--- src/rtl/ft_pkg.sv ---
// ft_pkg: shared types and constants for the checkpoint rollback engine.
//   state_e          - loader sequencer states
//   NUM_REGS_DEF     - default architectural register count
//   PC_WORD_IDX_DEF  - default checkpoint word index of the saved PC
//   WORD_SHIFT       - word index to byte address shift
package ft_pkg;
  typedef enum logic [2:0] {
    S_IDLE,
    S_REQ,
    S_WAIT,
    S_DONE,
    S_ERR
  } state_e;

  localparam int NUM_REGS_DEF    = 32;
  localparam int PC_WORD_IDX_DEF = 32;
  localparam int WORD_SHIFT      = 2;
endpackage

--- src/rtl/ft_recovery_loader.sv ---
// ft_recovery_loader: replays a checkpointed register file and PC into the core.
// Reads one checkpoint word at a time over a req/gnt/rvalid port, writes each
// register into the RF write port and finally presents the restored PC.
// Ports:
//   clk_i, rst_ni                 clock, async active-low reset
//   start_i / busy_o / done_o     sequencing from the fault-tolerance controller
//   error_o                       sticky memory error / timeout flag
//   data_req_o .. data_err_i      checkpoint memory read port (byte addresses)
//   rf_we_o, rf_waddr_o, rf_wdata_o  register-file write port
//   pc_o, pc_valid_o              restored PC and its one-cycle update strobe
module ft_recovery_loader
  import ft_pkg::*;
#(
  parameter int NUM_REGS    = NUM_REGS_DEF,
  parameter int PC_WORD_IDX = PC_WORD_IDX_DEF,
  parameter int SKIP_R0     = 1,
  parameter int TIMEOUT     = 16
) (
  input  logic        clk_i,
  input  logic        rst_ni,
  input  logic        start_i,
  output logic        busy_o,
  output logic        done_o,
  output logic        error_o,
  output logic        data_req_o,
  input  logic        data_gnt_i,
  input  logic        data_rvalid_i,
  output logic [31:0] data_addr_o,
  input  logic [31:0] data_rdata_i,
  input  logic        data_err_i,
  output logic        rf_we_o,
  output logic [4:0]  rf_waddr_o,
  output logic [31:0] rf_wdata_o,
  output logic [31:0] pc_o,
  output logic        pc_valid_o
);
  localparam int TW = $clog2(TIMEOUT + 1);

  state_e         state_q, state_d;
  logic [5:0]     idx_q, idx_d;
  logic [TW-1:0]  timer_q, timer_d;
  logic           error_q, error_d;
  logic           rf_we_q, rf_we_d;
  logic [4:0]     rf_waddr_q, rf_waddr_d;
  logic [31:0]    rf_wdata_q, rf_wdata_d;
  logic [31:0]    pc_q, pc_d;
  logic           pc_valid_q, pc_valid_d;

  logic           pc_slot;
  logic           tmo;
  logic [31:0]    slot_word;

  // idx==NUM_REGS is the PC slot; it maps onto its own checkpoint word.
  assign pc_slot   = (idx_q == 6'(NUM_REGS));
  assign slot_word = pc_slot ? 32'(PC_WORD_IDX) : {26'b0, idx_q};
  // Timer about to reach TIMEOUT on this cycle without progress.
  assign tmo       = (timer_q == TW'(TIMEOUT - 1));

  always_comb begin
    state_d     = state_q;
    idx_d       = idx_q;
    timer_d     = timer_q;
    error_d     = error_q;
    rf_we_d     = 1'b0;
    rf_waddr_d  = 5'd0;
    rf_wdata_d  = 32'd0;
    pc_d        = pc_q;
    pc_valid_d  = 1'b0;
    data_req_o  = 1'b0;
    data_addr_o = 32'd0;

    unique case (state_q)
      S_IDLE: begin
        if (start_i) begin
          idx_d   = (SKIP_R0 != 0) ? 6'd1 : 6'd0;
          error_d = 1'b0;
          timer_d = '0;
          state_d = S_REQ;
        end
      end
      S_REQ: begin
        data_req_o  = 1'b1;
        data_addr_o = slot_word << WORD_SHIFT;
        timer_d     = timer_q + 1'b1;
        if (tmo) begin
          error_d = 1'b1;
          state_d = S_ERR;
        end else if (data_gnt_i) begin
          state_d = S_WAIT;
        end
      end
      S_WAIT: begin
        // Address held: the memory samples read data from it until rvalid.
        data_addr_o = slot_word << WORD_SHIFT;
        timer_d     = timer_q + 1'b1;
        if (data_rvalid_i) begin
          timer_d = '0;
          if (data_err_i) begin
            error_d = 1'b1;
            state_d = S_ERR;
          end else if (pc_slot) begin
            pc_d       = data_rdata_i;
            pc_valid_d = 1'b1;
            state_d    = S_DONE;
          end else begin
            rf_we_d    = 1'b1;
            rf_waddr_d = idx_q[4:0];
            rf_wdata_d = data_rdata_i;
            idx_d      = idx_q + 1'b1;
            state_d    = S_REQ;
          end
        end else if (tmo) begin
          error_d = 1'b1;
          state_d = S_ERR;
        end
      end
      S_DONE:  state_d = S_IDLE;
      S_ERR:   state_d = S_IDLE;
      default: state_d = S_IDLE;
    endcase
  end

  always_ff @(posedge clk_i or negedge rst_ni) begin
    if (!rst_ni) begin
      state_q    <= S_IDLE;
      idx_q      <= '0;
      timer_q    <= '0;
      error_q    <= 1'b0;
      rf_we_q    <= 1'b0;
      rf_waddr_q <= '0;
      rf_wdata_q <= '0;
      pc_q       <= '0;
      pc_valid_q <= 1'b0;
    end else begin
      state_q    <= state_d;
      idx_q      <= idx_d;
      timer_q    <= timer_d;
      error_q    <= error_d;
      rf_we_q    <= rf_we_d;
      rf_waddr_q <= rf_waddr_d;
      rf_wdata_q <= rf_wdata_d;
      pc_q       <= pc_d;
      pc_valid_q <= pc_valid_d;
    end
  end

  assign busy_o     = (state_q != S_IDLE);
  assign done_o     = (state_q == S_DONE);
  assign error_o    = error_q;
  assign rf_we_o    = rf_we_q;
  assign rf_waddr_o = rf_waddr_q;
  assign rf_wdata_o = rf_wdata_q;
  assign pc_o       = pc_q;
  assign pc_valid_o = pc_valid_q;
endmodule

--- config.mk ---
export PLATFORM = ihp-sg13g2
export DESIGN_NAME = ft_recovery_loader
export DESIGN_NICKNAME = d
export VERILOG_FILES = /design/src/rtl/ft_pkg.sv /design/src/rtl/ft_recovery_loader.sv
export SDC_FILE = /design/constraint.sdc
export NUM_CORES = 1
export LEC_CHECK = 0
export BUFFER_PORTS_ARGS = -buffer_cell sg13g2_buf_4
export CAP_MARGIN = 20
export CORE_MARGIN = 20
export CORE_UTILIZATION = 25
export DETAILED_ROUTE_END_ITERATION = 6
export HOLD_SLACK_MARGIN = 0.12
export PLACE_DENSITY = 0.44
export SYNTH_ARGS = -nofsm -noshare
export SYNTH_HDL_FRONTEND = slang
export SYNTH_SLANG_ARGS = --single-unit
--- constraint.sdc ---
create_clock -name clk_i -period 3.6 [get_ports clk_i]
set_input_delay 0.18 -clock clk_i [delete_from_list [all_inputs] [get_ports clk_i]]
set_output_delay 0.18 -clock clk_i [all_outputs]
set_load 0.01 [all_outputs]
==> summary.md <==
| Metric | Value |
|---|---|
| CP cell instances | nor2_2, nand4_1, or2_2, inv_4, buf_1, buf_1, buf_1, and2_1 |
| Top delay family on crit path | simple AND/OR/NAND/NOR gates |
| Syn avg cell area | about 23 um2 |
| Clock transition at path regs | ~0.030 ns |
| H-Tree Depth | 4 |
| Resize count post-CTS | 0 |
| Final hold violations | 0 |
| Per-cell routed wire length | 29.8 um |
| Post-CTS Hold Buffers | 36 |
| Final setup fails | 0 |
| Comb power frac | ~11% |
| Peak VDD IR | approximately 2.3 mV |
| Die H | approximately 200 um |
| Post-CTS setup buffer count | 0 |
| GPL Wtd Cong | ~0.56 |
| Post-Syn Area | around 0.0063 mm2 |
| Worst path required time | between 3 and 4 ns |
| # DRC | 0 |
| FF+latch count, synth | 86 |
| Via-to-Cell Ratio | between 5 and 6 |
| Initial DRC Count | 66 |
| Global route overflow | 0 |
| Pwr Total | 2.69 mW |
| Ys Warns | 1 |
| Row cnt | 41 |
| Worst-Margin Slew | between 0.3 and 0.4 ns |
| Crit Path Class | reg -> reg |
| DRT Pass-1 Iters | 4 |
| Failing checks | max-fanout violations |
| WL Metal3 | roughly 7400 um |
| Crit share post-route | between 40% and 50% |
| Share of cells above drive strength 1 | 29.7% |
| Cell-internal power | 2.20 mW |
| Register area share after synthesis | roughly 67% |
| Crit end category | register |
| Routed WL | about 14000 um |
| Worst skew pair latency | roughly 0.3 ns |
| Post-synthesis cell count | roughly 280 |
| PortBufs | between 100 and 150 |
| Slew HR | 86.7% |
| Cell taking the most area after synthesis | dfrbpq_1 |
| Commonest non-fill, non-tap cell in the layout | buf_4 |
| Switching Share | between 10% and 20% |
| Routed vias | between 2k and 2.5k |
| ANT nets after route | 0 |
| Max-fanout violation count | 1 |
| Clock net sink count | 86 |
| Distinct cells, synth | 30 |
| Worst hold slack | between 0.1 and 0.15 ns |
| Slew Viols, Final | 0 |
| Clk pwr share | a little over a third |
| Startpoint Class | register |
| Vias in the first global route | 2797 |
| First-pass GRT wire length | ~21000 um |
| Most frequent cells in the layout | 118 x buf_4, 86 x dfrbpq_1, 42 x and2_1 |
| Arr. time, crit path | 1.93 ns |
| Top cells by area, synth | dfrbpq_1 67%, mux2_1 9.8%, and2_1 6.1% |
| Worst path max stage delay | ~0.34 ns |
| CTS tree | done |
| Die area | 0.0393 mm2 |
| Sequential Power Share | 52.4% |
| Total CTS buffers | 17 |
| Tot GR Track Use | 4.92% |
| Clock skew | about 0.0057 ns |
| RSZ-0062 raised after global routing | no |
| Tap cells | 0 |
| Max Freq | 0.572 GHz |
| Area delta synth->final | 50.0% |
| Chip width | 198 um |
| Crit path top cell by count | buf_1 |
| Setup_tns | 0 ns |
| Status | finished, violations left |
| Final nets | between 500 and 600 |
| Pwr Density | ~290 mW/mm2 |
| Largest net degree at the start of global routing | 17 |
| # diodes | 0 |
| Max cap viols | 0 |
| Hold Path Class | in -> reg |
| Slowest cell on crit path | nand4_1 |
| Final design utilization | between 30% and 40% |
| WL Metal2 | approximately 6700 um |
| Leakage | 1030 nW |
| Sw power | ~0.49 mW |
| Post-detail-place hpwl | around 11000 um |
| Min Clock Period, post-route | approximately 1.7 ns |
| WP buf/inv | 4 |
| Ports | roughly 150 |
| Root buffer cell | buf_8 |
| Critical Path Fanout Max | 8 |
| Starting Density | 25.6% |
| Bufs on Longest Clock Path | 2 |
| Share of the synthesized area in the top cell type | roughly 67% |
| Antenna violations before repair | 0 |
| Core area | 0.0245 mm2 |
| Metal4 routed WL | around 6 um |
registers in the layout (all words and copies together) (netlist names):
register    flops
rf_waddr_o      5
state_q         3
error_o         1
timer_q         5
rf_wdata_o     32
pc_o           32
idx_q           6
rf_we_o         1
pc_valid_o      1
cells in the mapped netlist, drive strengths merged:
cell type / count
a21o: 3
a21oi: 7
a221oi: 1
a22oi: 5
and2: 42
and3: 2
buf: 35
dfrbpq: 86
inv: 7
mux2: 35
nand2: 10
nand2b: 4
nand3: 5
nand3b: 1
nand4: 1
nor2: 7
nor2b: 2
nor3: 5
nor4: 2
o21ai: 12
or2: 3
tielo: 1
cell type report:
cell class	instances	area, um2
fill	1481	15100
sequential	86	4210
timing repair buffer	178	2470
multi-input combinational	147	1670
clock buffer	17	749
tie	26	189
clock inverter	10	54.4
inverter	7	43.5
per-stage QoR:
step	worst slack [ns]	area (um2)	cells
floorplan	2.44	6450	301
detailed placement	1.83	8010	408
global route	1.70	9400	471
CTS	1.83	9400	471
finish	1.85	9400	471
global placement	1.91	8010	408
cells by family after synthesis:
family	Yosys count	share of synthesized area [%]
simple gates	84	12.1
mux	35	10.2
compound gates	28	4.46
other cells	1	0.116
buf+inv	42	5.94
flops	86	67.2
path summary, 6_finish.rpt:
| kind | from | end | depth (start not counted) | slack (ns) |
|---|---|---|---|---|
| setup / recovery | state_q[0] | rf_wdata_o[18] | 8 | 1.85 |
| hold / removal | data_gnt_i | state_q[1] | 3 | 0.12 |
| setup reg to reg | state_q[0] | rf_wdata_o[18] | 8 | 1.85 |
| hold reg to reg | timer_q[2] | timer_q[2] | 1 | 0.29 |
| max in group asynchronous | rst_ni | pc_o[4] | 6 | 2.18 |
| min in group asynchronous | rst_ni | rf_wdata_o[26] | 2 | 0.46 |
routing by layer:
| metal | up-vias | share of wire (%) | global-route usage, % |
|---|---|---|---|
| Metal5 | - | 0 | 0 |
| Metal2 | 1105 | 48 | 10.7 |
| Metal3 | 4 | 52 | 9.14 |
| Metal1 | 1325 | - | - |
| Metal4 | 0 | 0.043 | 0 |
power by group through the flow:
stage	Sequential, mW	Clock (mW)	Combinational, mW
final	1.41	0.978	0.302
after global routing	1.41	1.04	0.334
after CTS	1.41	0.998	0.307
after detailed placement	1.42	0	0.281
after floorplan	1.41	0	0.153
after global placement	1.42	0	0.281
worst register-to-register path: stages, from the launching register on:
cell      delay [ns]
dfrbpq_1        0.22
nor2_2          0.14
nand4_1         0.34
or2_2           0.26
inv_4           0.06
buf_1           0.16
buf_1           0.18
buf_1           0.17
and2_1          0.11
(Power assumes the default switching activity.)
